### src/rtl/bf16_pkg.sv
// rtl/bf16_pkg.sv - shared BF16 SIMD opcode constants and legality check
package bf16_pkg;

    localparam logic [4:0] OP_ADD   = 5'b00000;
    localparam logic [4:0] OP_SUB   = 5'b00001;
    localparam logic [4:0] OP_MUL   = 5'b00010;
    localparam logic [4:0] OP_FMADD = 5'b00100;
    localparam logic [4:0] OP_FMSUB = 5'b00101;

    localparam logic [15:0] BF16_ONE = 16'h3F80;

    function automatic logic is_legal_funct5(input logic [4:0] f);
        case (f)
            OP_ADD, OP_SUB, OP_MUL, OP_FMADD, OP_FMSUB: return 1'b1;
            default:                                    return 1'b0;
        endcase
    endfunction

endpackage

### src/rtl/bf16_issue_queue.sv
// rtl/bf16_issue_queue.sv - in-order BF16 SIMD instruction buffer ahead of the operand decoder
module bf16_issue_queue
    import bf16_pkg::*;
#(
    parameter int LANES = 2,
    parameter int DEPTH = 2
) (
    input  logic                        clk,
    input  logic                        rst_n,
    input  logic                        flush,
    input  logic                        in_valid,
    output logic                        in_ready,
    input  logic [4:0]                  in_funct5,
    input  logic [16*LANES-1:0]         in_rs1,
    input  logic [16*LANES-1:0]         in_rs2,
    input  logic [16*LANES-1:0]         in_rs3,
    output logic                        out_valid,
    input  logic                        out_ready,
    output logic [4:0]                  out_funct5,
    output logic [16*LANES-1:0]         out_rs1,
    output logic [16*LANES-1:0]         out_rs2,
    output logic [16*LANES-1:0]         out_rs3,
    output logic                        out_illegal,
    output logic                        err_sticky,
    output logic [$clog2(DEPTH+1)-1:0]  count
);

    localparam int W     = 16 * LANES;
    localparam int PTR_W = (DEPTH > 1) ? $clog2(DEPTH) : 1;
    localparam int CNT_W = $clog2(DEPTH + 1);
    localparam logic [PTR_W-1:0] PTR_LAST = PTR_W'(DEPTH - 1);
    localparam logic [CNT_W-1:0] CNT_FULL = CNT_W'(DEPTH);

    logic [4:0]       st_funct5 [DEPTH];
    logic [W-1:0]     st_rs1    [DEPTH];
    logic [W-1:0]     st_rs2    [DEPTH];
    logic [W-1:0]     st_rs3    [DEPTH];
    logic             st_tag    [DEPTH];
    logic [PTR_W-1:0] wr_ptr;
    logic [PTR_W-1:0] rd_ptr;
    logic             sticky;
    logic             push;
    logic             pop;
    logic             in_legal;

    // in_ready depends only on occupancy, so a full queue never accepts even while popping
    assign in_ready    = (count < CNT_FULL);
    assign out_valid   = (count != '0);
    assign push        = in_valid && in_ready;
    assign pop         = out_valid && out_ready;
    assign in_legal    = is_legal_funct5(in_funct5);

    assign out_funct5  = st_funct5[rd_ptr];
    assign out_rs1     = st_rs1[rd_ptr];
    assign out_rs2     = st_rs2[rd_ptr];
    assign out_rs3     = st_rs3[rd_ptr];
    assign out_illegal = st_tag[rd_ptr];
    assign err_sticky  = sticky;

    function automatic logic [PTR_W-1:0] ptr_next(input logic [PTR_W-1:0] p);
        return (p == PTR_LAST) ? '0 : p + PTR_W'(1);
    endfunction

    always_ff @(posedge clk or negedge rst_n) begin
        if (!rst_n) begin
            wr_ptr <= '0;
            rd_ptr <= '0;
            count  <= '0;
            sticky <= 1'b0;
        end else if (flush) begin
            wr_ptr <= '0;
            rd_ptr <= '0;
            count  <= '0;
            sticky <= 1'b0;
        end else begin
            if (push) wr_ptr <= ptr_next(wr_ptr);
            if (pop)  rd_ptr <= ptr_next(rd_ptr);
            if (push && !pop)
                count <= count + CNT_W'(1);
            else if (pop && !push)
                count <= count - CNT_W'(1);
            if (push && !in_legal)
                sticky <= 1'b1;
        end
    end

    // Storage is zeroed on reset so out_* read as zero while the queue is empty after reset
    always_ff @(posedge clk or negedge rst_n) begin
        if (!rst_n) begin
            for (int i = 0; i < DEPTH; i++) begin
                st_funct5[i] <= '0;
                st_rs1[i]    <= '0;
                st_rs2[i]    <= '0;
                st_rs3[i]    <= '0;
                st_tag[i]    <= 1'b0;
            end
        end else if (push && !flush) begin
            st_funct5[wr_ptr] <= in_funct5;
            st_rs1[wr_ptr]    <= in_rs1;
            st_rs2[wr_ptr]    <= in_rs2;
            st_rs3[wr_ptr]    <= in_rs3;
            st_tag[wr_ptr]    <= !in_legal;
        end
    end

endmodule
### config.mk
export PLATFORM = ihp-sg13g2
export DESIGN_NAME = bf16_issue_queue
export DESIGN_NICKNAME = d
export VERILOG_FILES = /design/src/rtl/bf16_pkg.sv /design/src/rtl/bf16_issue_queue.sv
export SDC_FILE = /design/constraint.sdc
export NUM_CORES = 1
export LEC_CHECK = 0
export ABC_CLOCK_PERIOD_IN_PS = 1500
export BUFFER_PORTS_ARGS = -buffer_cell sg13g2_buf_2
export CORE_MARGIN = 25
export CORE_UTILIZATION = 45
export CTS_BUF_LIST = sg13g2_buf_16
export CTS_CLUSTER_SIZE = 7
export DETAILED_ROUTE_END_ITERATION = 6
export PLACE_DENSITY = 0.69
export SLEW_MARGIN = 20
export SYNTH_ARGS = -nofsm -noshare
export SYNTH_HDL_FRONTEND = slang
export SYNTH_SLANG_ARGS = --single-unit
### constraint.sdc
create_clock -name clk -period 1.5 [get_ports clk]
set_input_delay 0.075 -clock clk [delete_from_list [all_inputs] [get_ports clk]]
set_output_delay 0.075 -clock clk [all_outputs]
set_load 0.02 [all_outputs]
After elaboration in Yosys (flattened, before gate mapping)
Index checks and enable logic that the tools add are counted.

Shift-type cells: 0. Add/sub/neg operators: 4. Divide/modulo/power cells: 0. Muxes and demuxes: 38. Magnitude comparators: 4. Eq/ne operators: 4. Reductions and logical operators: 18. Bitwise gates (word level): 2. $mul: 0.

Operators by type and width (number): $mux 32 (10); $bwmux 64 (3); $demux 32 s1 (1); $mux 5 (4); $mux 1 (13); $bwmux 10 (1); $eq 5x3->1 const B (2); $reduce_bool 2->1 (4); $logic_and 1x1->1 (7); $mux 2 (3); $demux 5 s1 (1); $eq 5x1->1 const B (1); $eq 5x2->1 const B (1); $logic_not 5->1 (1); $reduce_or 5->1 (1); $ge 2x2->1 const B (2); $logic_not 1->1 (4); $not 1->2 (2); $reduce_bool 3->1 (1); $add 1x1->1 const B (2); $add 2x1->2 const B (1); $bwmux 2 (1); $lt 2x1->1 const B (1); $lt 2x2->1 const B (1); other kinds (2) (2).

Output and inout bits: 107. Input bits: 106. Bits in latches: 0. Flip-flop bits (word level): 209. Memory bits (writable): 0. Word-level logic and storage cells: 84. Bits in read-only memories: 0. Memories kept: 0.

Logic depth before layout (Yosys ltp)
Gate-level depths: netlist of the first run.

Depth after elaboration: 7. Depth in mapped cells: 6. Mapped depth without buffers: 3.

Least setup slack after synthesis of the first run
OpenSTA, ideal clock, no wires.

Path kind: reg-to-reg. Start: register count[1]. End: register st_funct5[0] (netlist name). Path buffers: 3. Data required time: 1.378 ns. Slack: 0.299 ns. Arrival time: 1.080 ns. Library setup time: 0.122 ns. Stages on the path, launching flop included: 7. Clock period less this slack: 1.201 ns. Cells stage by stage: dfrbpq_1 > buf_16 > nand2b_2 > nor3_2 > buf_16 > buf_16 > mux2_1.

Cells in the longest elaborated chain, start to end: 3.

RTL lines: from (decl) (line bf16_issue_queue.sv:25) `output logic [$clog2(DEPTH+1)-1:0] count`; from (signal assigned) (line bf16_issue_queue.sv:79) `count <= count + CNT_W'(1);`; from (signal assigned) (line bf16_issue_queue.sv:81) `count <= count - CNT_W'(1);`; $lt 2x2->1 (line bf16_issue_queue.sv:47) `assign in_ready = (count < CNT_FULL);`; $logic_and 1x1->1 (line bf16_issue_queue.sv:49) `assign push = in_valid && in_ready;`; $logic_and 1x1->1 (line bf16_issue_queue.sv:97) `end else if (push && !flush) begin`; to (signal, indexed assignment) (line bf16_issue_queue.sv:98) `st_funct5[wr_ptr] <= in_funct5;`; to (decl) (line bf16_issue_queue.sv:34) `logic [4:0] st_funct5 [DEPTH];`.

No other way between the ends. A chain may end at the register's enable or synchronous reset.

Worst setup path in the final report of the first run
Start: register rd_ptr. End: output port out_rs2[10].

Cells in the longest elaborated chain, start to end: 4.

RTL lines: from (decl) (line bf16_issue_queue.sv:40) `logic [PTR_W-1:0] rd_ptr;`; from (signal assigned) (line bf16_issue_queue.sv:77) `if (pop) rd_ptr <= ptr_next(rd_ptr);`; $not 1->2 (not written as such) (line bf16_issue_queue.sv:55) `assign out_rs2 = st_rs2[rd_ptr];`; $mux 32 (not written as such) (3 in a row) (line bf16_issue_queue.sv:55); to (decl) (line bf16_issue_queue.sv:21) `output logic [16*LANES-1:0] out_rs2,`.

No other way between the ends. The select of a mux whose other input is x is not followed.

==> results.md, run 1 <==
Outcome:
- The flow ran to the end, and the final reports show no timing, DRC or antenna violations.

Pwr:
- Of the total power, the clock network draws 0.300.
- Cell internal power was estimated by the tool at 0.0154 W.
- The analysis attributes to cell leakage a power of 1210 nW.
- The power density over the cells is 895 nW/um^2.
- The worst-case IR drop observed on VDD is 0.0136 V.
- Of the total power, the share spent switching nets is 0.193.
- For this design the total switching power over the nets is 0.00368 W.
- The proportion of power drawn by combinational gates is 0.169.
- The sequential share of power is 0.531.

Setup path:
- STA classifies the critical path startpoint as a register.
- Walking the worst path, the cells encountered are buf_8 -> buf_2 -> buf_2 -> mux2_1 -> buf_2.
- The library cell appearing most often on the critical path is buf_2.
- The worst endpoint required time is 1420 ps.
- In this design, the stage delay of the slowest critical-path cell is 320 ps.
- The endpoint kind of the worst setup timing path is a primary output.
- The critical path class is register to primary output.
- Of all nets on the critical path, the largest fanout is 8.
- The worst path arrival time is 1270 ps.
- For this design, the slowest cell found on the critical path is dfrbpq_1.

Timing:
- Based on the critical path, the design can be clocked at up to 741 MHz.
- The max-fanout violation count was 0.
- The total negative slack is 0 ps.
- The clock skew after layout is 4.54 ps.
- Setup repair after global routing left no endpoint under its margin.
- The pin slew with the least headroom to its limit is 270 ps.
- In this run the tightest slew margin relative to its limit is 0.892.
- The count of final setup violators is 0.
- The number of max-slew violations in the final report is 0.
- The fraction of the cycle the final worst path needs is 0.900.
- The worst path needs 1350 ps of the cycle, external delays included.
- The hold violation total from the final report is 0.

Yosys:
- Synthesis produced a netlist with a net count of 685.
- The share of the Yosys chip area taken by registers is 0.597.
- The number of register bits inferred by synthesis is 209.
- Averaged over all synthesized cells, the footprint is 29.6 sq um.
- The cell area that synthesis handed to floorplanning was 17,100 sq um.
- The number of warnings issued by yosys is 1.
- The synthesized instance count is 579.
- The number of unique standard cell types used by synthesis is 20.

Placed design:
- The congestion estimate from routability-driven global placement came to 0.569.
- The number of buffers inserted by port buffering is 212.
- Including well taps, the total number of placed cells is 854.
- The wire-length estimate of the detail-placed layout is 26,700 um.

Global routing:
- For this run, the total global-route usage over all layers was measured as 0.0726.
- The largest net degree at the start of global routing is 9.
- The number of global-route vias before repair came to 6,663.
- The remaining global-route overflow is 0.
- The initial antenna violation count came to 0.
- The first global-routing pass estimated 50,500 um of wire.

Clock tree:
- The number of buffers added by the clock tree synthesis step is 39.
- The CTS tree is built.
- The total setup buffers inserted after CTS is 0.
- Gates resized during post-CTS repair numbered 0.
- The cell chosen for the clock root is buf_16.
- The number of buffers between clock root and the deepest sink is 3.
- The number of sinks driven by the clock tree is 209.
- The CTS H-tree depth is 3.
- The clock input transition at the sequential cells of the worst setup and hold paths is 20 ps.
- Clock latency on the worst-skew pair, taken at its later pin, is 250 ps.

Cells and area:
- The final instance count without filler cells is 931.
- The area overhead of the layout relative to synthesis is 24.3%.
- The fraction of layout instances using a drive strength above 1 is 0.313.
- The number of fillers in the final layout is 1,808.
- The antenna diode instance count is 0.
- The final layout contains 1,036 nets.

Job:
- The number of violations of the max-capacitance limit is 0.

Routing:
- The routed wire length on Metal3 is 16,800 um.
- After detailed routing, the average wire length per cell comes to 36.3 um.
- After detailed routing, the wire length on Metal2 is 17,000 um.
- In the routed design, unresolved DRC markers number 0.
- The number of vias after detailed routing is 5,649.
- For this block, the routed nets add up to 33,800 um of wire.
- The post-detailed-route count of antenna-violating nets is 0.
- For this block, the initial DRC count from the detailed router was 217.
- The routed length on Metal4 is 88 um.
- The vias per cell is 6.07.
- The first detailed-routing pass took 4 iterations.

Min path:
- The worst hold path class is input port to register.

Floorplanning:
- The core region is 37,500 sq um.
- The die area is 60,100 sq um.
- The vertical die dimension is 245 um.
- The row count is 51.
- The number of tapcells is 0.
- The I/O pin count is 213.
- The starting density of the core is 0.458.
- The floorplan step set the die width to 245 um.
==> logic make-up after synthesis <==
group                     share of synthesized area
AOI/OAI and AO/OA                           0.00444
xor gates and xnor gates                    0.00169
buffers and inverters                        0.0637
DFF                                           0.597
muxes                                         0.325
and+or+nand+nor                             0.00762
==> stage by stage <==
step / power [W] / hold slack [ps] / setup WS [ps] / util / instance area, sq um
after floorplan: 0.0122 / 172 / 299 / - / 17100
after global placement: 0.0133 / 257 / 213 / 0.504 / 18900
after detailed placement: 0.0134 / 263 / 190 / 0.504 / 18900
after CTS: 0.0192 / 0.119 / 95.0 / 0.569 / 21300
after global routing: 0.0197 / 0.236 / 32.7 / 0.569 / 21300
final: 0.0191 / 26.3 / 151 / 0.569 / 21300
==> cell type report <==
cell class / instances / area [sq um] / share of cell area
repair buffers: 347 / 3380 / 0.159
multi-input cells: 330 / 5820 / 0.273
inverters: 3 / 16.3 / 0.000766
clock inverters: 1 / 5.44 / 0.000255
clock buffers: 41 / 1860 / 0.0872
flip-flops and latches: 209 / 10200 / 0.480
==> path summary, 6_finish.rpt <==
path                             from     endpoint  slack, ps  cells after the start
max                            rd_ptr  out_rs2[10]        150                      5
min                        in_rs2[19]   st_rs2[19]         30                      2
max reg2reg                  count[1]   st_rs2[61]        220                      5
min reg2reg                st_rs1[55]   st_rs1[55]        310                      1
max in group asynchronous       rst_n   st_rs2[30]        810                      4
min in group asynchronous       rst_n   st_rs1[57]        230                      2
==> state kept, by name (all words and copies together), names as in the netlist <==
name and flops:
err_sticky 1, st_funct5 10, rd_ptr 1, wr_ptr 1
st_rs2 64, st_rs1 64, count 2, st_rs3 64
st_tag 2
==> power by group through the flow <==
stage / Clock (W) / Sequential [W] / Combinational (W)
after global placement: 0 / 0.0101 / 0.00314
final: 0.00572 / 0.0101 / 0.00322
after floorplan: 0 / 0.00997 / 0.00219
after global routing: 0.00598 / 0.0103 / 0.00348
after detailed placement: 0 / 0.0102 / 0.00320
after CTS: 0.00577 / 0.0101 / 0.00328
==> metal layers <==
layer,share of wire,GRT usage
Metal3,0.50,0.129
Metal2,0.50,0.164
Metal4,0.0026,0.0000708
Metal5,0,0
==> Yosys cell counts <==
cell type	n	area (sq um)
a21oi_1	3	27.2
nor2b_1	3	27.2
or2_2	1	10.9
nor3_2	2	32.7
nor2_1	3	21.8
buf_8	5	118
xnor2_1	1	14.5
mux2_1	302	5480
buf_1	12	87.1
buf_16	19	862
nand2b_2	1	14.5
inv_1	3	16.3
buf_2	1	9.07
mux2_2	5	99.8
nand2b_1	1	9.07
a21o_1	1	12.7
nand2_1	2	14.5
o21ai_1	4	36.3
xor2_1	1	14.5
dfrbpq_1	209	10200
==> layout by cell type, fill, tap and decap left out <==
cell and n:
a21o_1 1, a21oi_1 3, buf_1 71, buf_16 41
buf_2 231, buf_4 4, buf_8 6, dfrbpq_1 209
dlygate4sd3_1 35, inv_1 4, mux2_1 302, mux2_2 5
nand2_1 2, nand2b_1 1, nand2b_2 1, nor2_1 3
nor2b_1 3, nor3_2 2, o21ai_1 4, or2_2 1
xnor2_1 1, xor2_1 1
==> worst max-delay path: cells and delay by family, from the launching register on <==
kind     cells  cell delay [ps]
flops        1              320
mux          1              190
buf+inv      4              520
==> timing repair <==
item                                    in CTS  in global routing
hold endpoints to repair                    47                  0
endpoints found under the setup margin       0                  0
hold buffers                                35                  0
Power figures use the tool's default switching activity.
==> run 2, diff against run 1 <==
--- a/config.mk
+++ b/config.mk
@@ -7,7 +7,7 @@
 export LEC_CHECK = 0
 export ABC_CLOCK_PERIOD_IN_PS = 1500
 export BUFFER_PORTS_ARGS = -buffer_cell sg13g2_buf_2
-export CORE_MARGIN = 25
+export CORE_MARGIN = 20
 export CORE_UTILIZATION = 45
 export CTS_BUF_LIST = sg13g2_buf_16
 export CTS_CLUSTER_SIZE = 7
==> results.md, run 2 (synthesis results as in run 1) <==
Clock tree:
- The source-to-sink clock delay at the later pin of the worst-skew pair came to 250 ps (about the same).
- The number of buffers added by the clock tree synthesis step was 39 (unchanged).
- The total setup buffers inserted after CTS is 0 (unchanged).
- The CTS H-tree depth is 3 (unchanged).
- The number of sinks driven by the clock tree is 209 (unchanged).
- The number of buffers between clock root and the deepest sink is 3 (unchanged).
- The cell chosen for the clock root is buf_16.
- The CTS tree is built.
- The number of gates resized after cts is 0 (unchanged).
- The clock input transition at the sequential cells of the worst setup and hold paths is 20 ps (about the same).

Global routing:
- The largest net degree at the start of global routing is 9 (unchanged).
- The remaining global-route overflow is 0 (unchanged).
- The wire length of the first global-routing pass came to 49,600 um (-1.8%).
- The number of global-route vias before repair came to 6,579 (-1.3%).
- The global-route total usage across every layer is 0.0780 (+0.00544).
- The initial antenna violation count was 0 (unchanged).

Placed design:
- The post-detailed-placement half-perimeter wirelength was 25,700 um (-3.6%).
- The routability-driven placement congestion ratio is 0.577 (+1.4%).
- The total instance count after detailed placement is 853 (-0.12%).
- The number of buffers inserted by port buffering is 212 (unchanged).
- The post-detailed-placement cell area came to 18,900 sq um (about the same).

Floorplanning:
- The placeable core region is 36,800 sq um (-1.7%).
- The die area came to 55,300 sq um (-8.0%).
- The number of tapcells is 0 (unchanged).
- The starting density of the core is 0.466 (+0.00800).
- The I/O pin count is 213 (unchanged).
- The row count was 50 (-2.0%).
- The die width came to 235 um (-4.1%).
- The vertical die dimension is 235 um (-4.1%).

Routing:
- The detail-routed net length per standard cell was 35.9 um (-1.0%).
- The post-detailed-routing wire length is 32,800 um (-3.0%).
- The number of detailed-route iterations in the first pass came to 4 (unchanged).
- The post-detailed-route count of antenna-violating nets was 0 (unchanged).
- The number of DRC markers after the initial detailed-route iteration is 218 (+0.46%).
- The number of vias after detailed routing was 5,556 (-1.6%).
- The post-detailed-route DRC marker count was 0 (unchanged).
- The vias per cell was 6.09 (+0.29%).

Outcome:
- The run finished with clean final reports.

Min path:
- The worst hold path belongs to the class input port to register.
- The worst hold path begins at in_rs1[3].
- The worst hold path terminates at st_rs1[35].
- The instance count along the most critical hold path is 2 (unchanged).

Cells and area:
- The number of fillers in the final layout is 1,770 (-2.1%).
- The area overhead of the layout relative to synthesis is 22.8%.
- The multi-input gate area in the final layout is 5820 sq um (unchanged).
- The fraction of layout instances using a drive strength above 1 is 0.314 (+0.00178).
- The total non-filler cell area in the finished layout is 21,000 sq um (-1.3%).
- The register area is 10,200 sq um (unchanged).
- The most common cell after layout, fill and taps aside is mux2_1.
- The antenna diode instance count came to 0 (unchanged).
- The final net count was 1,018 (-1.7%).
- The final instance count without filler cells was 913 (-1.9%).
- The largest registers in the layout are st_rs1: 64 flops, st_rs2: 64 flops, st_rs3: 64 flops.
- In the layout the commonest cells are mux2_1 (302), buf_2 (226), dfrbpq_1 (209).

Setup path:
- The startpoint of the most critical register-to-register path is count[1].
- STA classifies the critical path startpoint as a register.
- The worst path arrival time is 1300 ps (+30 ps).
- The register-to-register path setup slack was 200 ps (-20 ps).
- The worst endpoint required time came to 1420 ps (about the same).
- The critical path in this run is classified as register to primary output.
- The endpoint kind of the worst setup timing path is a primary output.
- The worst register-to-register path ends at st_rs1[62].
- The cell depth of the worst flop-to-flop path is 6 (+1).
- The maximum fanout along the worst path is 8 (unchanged).

Timing:
- Setup repair after global routing left no endpoint under its margin.
- The count of final setup violators came to 0 (unchanged).
- The final critical path time including I/O delays and setup is 1370 ps (+24.7 ps).
- The normalized max-slew margin is 0.890 (-0.00250).
- The fraction of the cycle the final worst path needs is 0.916 (+0.0165).
- The pin slew with the least headroom to its limit is 277 ps (+6.28 ps).
- The number of max-slew violations in the final report came to 0 (unchanged).
- The total negative slack is 0 ps (unchanged).
- The max-fanout violation count came to 0 (unchanged).
- The highest achievable clock rate is 728 MHz (-1.8%).
- The hold violation total from the final report was 0 (unchanged).
- The clock skew after layout is 3.69 ps (-0.848 ps).

Pwr:
- The peak supply drop came to 0.0105 V (-22%).
- The power density over the cells is 905 nW/um^2 (+1.1%).
- The leakage power figure is 1180 nW (-2.3%).

Job:
- The number of violations of the max-capacitance limit is 0 (unchanged).
[run 2: cell count changes in the layout (fill, tap and decap cells not counted), sizes merged]
cell | before | now
dlygate4sd3 | 35 | 18
buf | 353 | 352
[run 2: cell type report]
type,count,area share
clock inverters,1,0.000259
multi-input cells,330,0.276
flip-flops and latches,209,0.486
clock buffers,41,0.0884
repair buffers,329,0.148
inverters,3,0.000776
[run 2: timing repair]
item,CTS,global route
setup endpoints to repair,0,0
hold endpoints to repair,25,1
hold buffers,17,1
[run 2: power by group]
group	internal (W)	switching, W
Clock	0.00397	0.00175
Sequential	0.00959	0.000544
Combinational	0.00181	0.00137
Total	0.0154	0.00367
[run 2: critical path: stages, from the launching register on]
cell      delay [ps]
dfrbpq_1         340
buf_1            210
buf_1            190
mux2_1           200
buf_2            110
[run 2: routing by layer]
metal	share of wire	vias to the layer above	wire (um)	global-route usage
Metal5	0	-	0	0
Metal4	0.0051	0	166	0.000714
Metal3	0.47	35	15500	0.131
Metal2	0.52	2602	17200	0.186
Metal1	-	2919	-	-
[run 2: worst max-delay path by stage]
stage | startpoint | end
after floorplan | count[1] | st_funct5[0]
after detailed placement | count[1] | st_rs1[62]
after global routing | rd_ptr | out_rs3[12]
final | rd_ptr | out_rs1[31]
after CTS | rd_ptr | out_rs3[12]
after global placement | count[1] | st_rs3[26]
[run 2: metrics by stage]
step / util / hold slack (ps) / worst slack [ps] / total power [W]
6_report: 0.571 / 26.5 / 126 / 0.0190
2_1_floorplan: - / 172 / 299 / 0.0122
3_3_place_gp: 0.513 / 255 / 282 / 0.0132
5_1_grt: 0.571 / 0.0316 / 9.00 / 0.0197
3_5_place_dp: 0.513 / 259 / 211 / 0.0134
4_1_cts: 0.571 / 0.0665 / 65.7 / 0.0192
==> run 3, diff against run 2 <==
--- a/config.mk
+++ b/config.mk
@@ -13,6 +13,7 @@
 export CTS_CLUSTER_SIZE = 7
 export DETAILED_ROUTE_END_ITERATION = 6
 export PLACE_DENSITY = 0.69
+export REMOVE_ABC_BUFFERS = 1
 export SLEW_MARGIN = 20
 export SYNTH_ARGS = -nofsm -noshare
 export SYNTH_HDL_FRONTEND = slang
==> results.md, run 3 (synthesis results as in run 1) <==
Pwr:
- The leakage power figure is 1180 nW (-0.50%).
- The peak supply drop came to 0.0120 V (+14%).
- The power density over the cells was 900 nW/um^2 (-0.48%).

Global routing:
- The number of global-route vias before repair is 6,532 (-0.71%).
- The largest net degree at the start of global routing is 9 (unchanged).
- The remaining global-route overflow was 0 (unchanged).
- The wire length of the first global-routing pass is 49,200 um (-0.76%).
- The global-route total usage across every layer is 0.0776 (-0.000455).
- The initial antenna violation count came to 0 (unchanged).

Clock tree:
- The number of sinks driven by the clock tree is 209 (unchanged).
- The source-to-sink clock delay at the later pin of the worst-skew pair is 250 ps (about the same).
- The root buffer cell chosen for the clock tree is buf_16.
- The number of buffers between clock root and the deepest sink is 3 (unchanged).
- The clock input transition at the sequential cells of the worst setup and hold paths is 20 ps (about the same).
- TritonCTS built the clock tree.
- The total setup buffers inserted after CTS is 0 (unchanged).
- The number of buffers added by the clock tree synthesis step is 39 (unchanged).
- The CTS H-tree depth was 3 (unchanged).

Cells and area:
- The most common cell after layout, fill and taps aside is mux2_1.
- The final net count was 1,028 (+0.98%).
- The fraction of layout instances using a drive strength above 1 is 0.312 (-0.00232).
- The top cell types in the final layout, fill and taps aside, are mux2_1 (302), buf_2 (235), dfrbpq_1 (209).
- In the final layout, the registers with the most flip-flops are st_rs1: 64 flops, st_rs2: 64 flops, st_rs3: 64 flops.
- The antenna diode instance count is 0 (unchanged).
- The area growth from synthesis to layout is 23.4%.
- The number of fillers in the final layout came to 1,757 (-0.73%).

Min path:
- The tightest min-delay check is of the input port to register type.
- The worst min-delay path startpoint is in_rs2[16].

Setup path:
- STA classifies the critical path startpoint as a register.
- The worst endpoint required time is 1420 ps (about the same).
- The endpoint kind of the worst setup timing path is a primary output.
- The register-to-register path setup slack was 260 ps (+60 ps).
- The worst path arrival time is 1340 ps (+40 ps).
- The critical path class is register to primary output.
- The beginning of the critical path is rd_ptr.
- The maximum fanout along the worst path is 8 (unchanged).
- The worst register-to-register path begins at count[1].

Timing:
- The highest achievable clock rate is 709 MHz (-2.6%).
- The fraction of the cycle the final worst path needs is 0.940 (+0.0241).
- The hold violation total from the final report was 0 (unchanged).
- The worst setup slack after layout is 89.8 ps (-36.2 ps).
- The pin slew with the least headroom to its limit is 256 ps (-20.8 ps).
- The total negative slack is 0 ps (unchanged).
- The number of max-slew violations in the final report is 0 (unchanged).
- The count of final setup violators was 0 (unchanged).
- The normalized max-slew margin is 0.898 (+0.00830).
- The clock skew after layout is 7.61 ps (+3.92 ps).
- The max-fanout violation count is 0 (unchanged).
- The final critical path time including I/O delays and setup is 1410 ps (+36.2 ps).
- Setup repair after global routing left no endpoint under its margin.

Floorplanning:
- The I/O pin count was 213 (unchanged).
- The vertical die dimension was 235 um (unchanged).
- The starting density of the core is 0.466 (unchanged).
- The placeable core region is 36,800 sq um (unchanged).
- The number of tapcells is 0 (unchanged).
- The row count was 50 (unchanged).
- The die width is 235 um (unchanged).
- The die area is 55,300 sq um (unchanged).

Placed design:
- The routability-driven placement congestion ratio is 0.552 (-4.3%).
- The post-detailed-placement half-perimeter wirelength was 25,700 um (about the same).
- The minimum setup slack after placement was -85.8 ps (-296 ps).
- The number of buffers inserted by port buffering came to 212 (unchanged).

Routing:
- The vias per cell is 6.19 (+1.8%).
- The number of DRC markers after the initial detailed-route iteration came to 210 (-3.7%).
- The number of detailed-route iterations in the first pass is 4 (unchanged).
- The routed wire length on Metal3 is 14,700 um (-4.7%).
- The post-detailed-routing wire length is 33,100 um (+0.74%).
- The total routed wire length on the Metal2 layer is 18,100 um (+5.1%).
- The routed length on Metal4 is 248 um (+49%).
- The number of vias after detailed routing is 5,716 (+2.9%).
- The detail-routed net length per standard cell is 35.8 um (-0.35%).
- The post-detailed-route count of antenna-violating nets was 0 (unchanged).
- The post-detailed-route DRC marker count came to 0 (unchanged).

Outcome:
- The flow ran to the end, and the final reports show no timing, DRC or antenna violations.

Job:
- The number of violations of the max-capacitance limit is 0 (unchanged).
## run 3: cell types whose count changed in the layout (fill, tap and decap cells not counted)
cell           change
buf_1              -5
buf_2              +9
buf_8              -6
dlygate4sd3_1     +14
buf_4              -2
## run 3: worst max-delay path: stages, from the launching register on
cell and delay [ps]:
dfrbpq_1 270, buf_8 140, buf_2 150, buf_2 190
mux2_1 220, buf_2 110
## run 3: per-layer routing
metal	vias up	global-route usage	part of all wire
Metal2	2743	0.193	0.55
Metal4	0	0	0.0075
Metal3	32	0.125	0.45
Metal5	-	0	0
Metal1	2941	-	-
## run 3: final timing paths
| check | end | depth (start not counted) |
|---|---|---|
| min | st_rs2[48] | 2 |
| max reg2reg | st_rs1[2] | 5 |
| max | out_rs1[31] | 5 |
| max in group asynchronous | st_rs1[48] | 4 |
| min in group asynchronous | st_rs1[50] | 2 |
| min reg2reg | err_sticky | 2 |
## run 3: final cells by class
type                    count  area (sq um)  area share
flip-flops and latches    209         10200       0.484
multi-input cells         330          5820       0.275
repair buffers            339          3220       0.152
clock buffers              41          1860      0.0879
inverters                   3          16.3    0.000772
clock inverters             1          5.44    0.000257
## run 3: stage by stage
stage	cell area, sq um	total power (W)	instances	hold slack (ps)	util
after floorplan	16100	0.0123	542	128	-
after global placement	18800	0.0132	848	265	0.509
after detailed placement	18800	0.0133	850	272	0.510
after CTS	20800	0.0191	903	0.271	0.565
after global routing	21200	0.0197	923	0.674	0.574
final	21200	0.0190	923	27.2	0.574
## run 3: power breakdown
group / switching [W] / internal, W
combinational: 0.00139 / 0.00181
sequential: 0.000545 / 0.00959
clock: 0.00174 / 0.00397
total: 0.00367 / 0.0154
## run 3: timing repair
action                                 in CTS  in global routing
setup endpoints to repair                  58                  0
endpoints found under the hold margin      14                 26
hold buffers                               12                 20
resized for setup                           2                  0
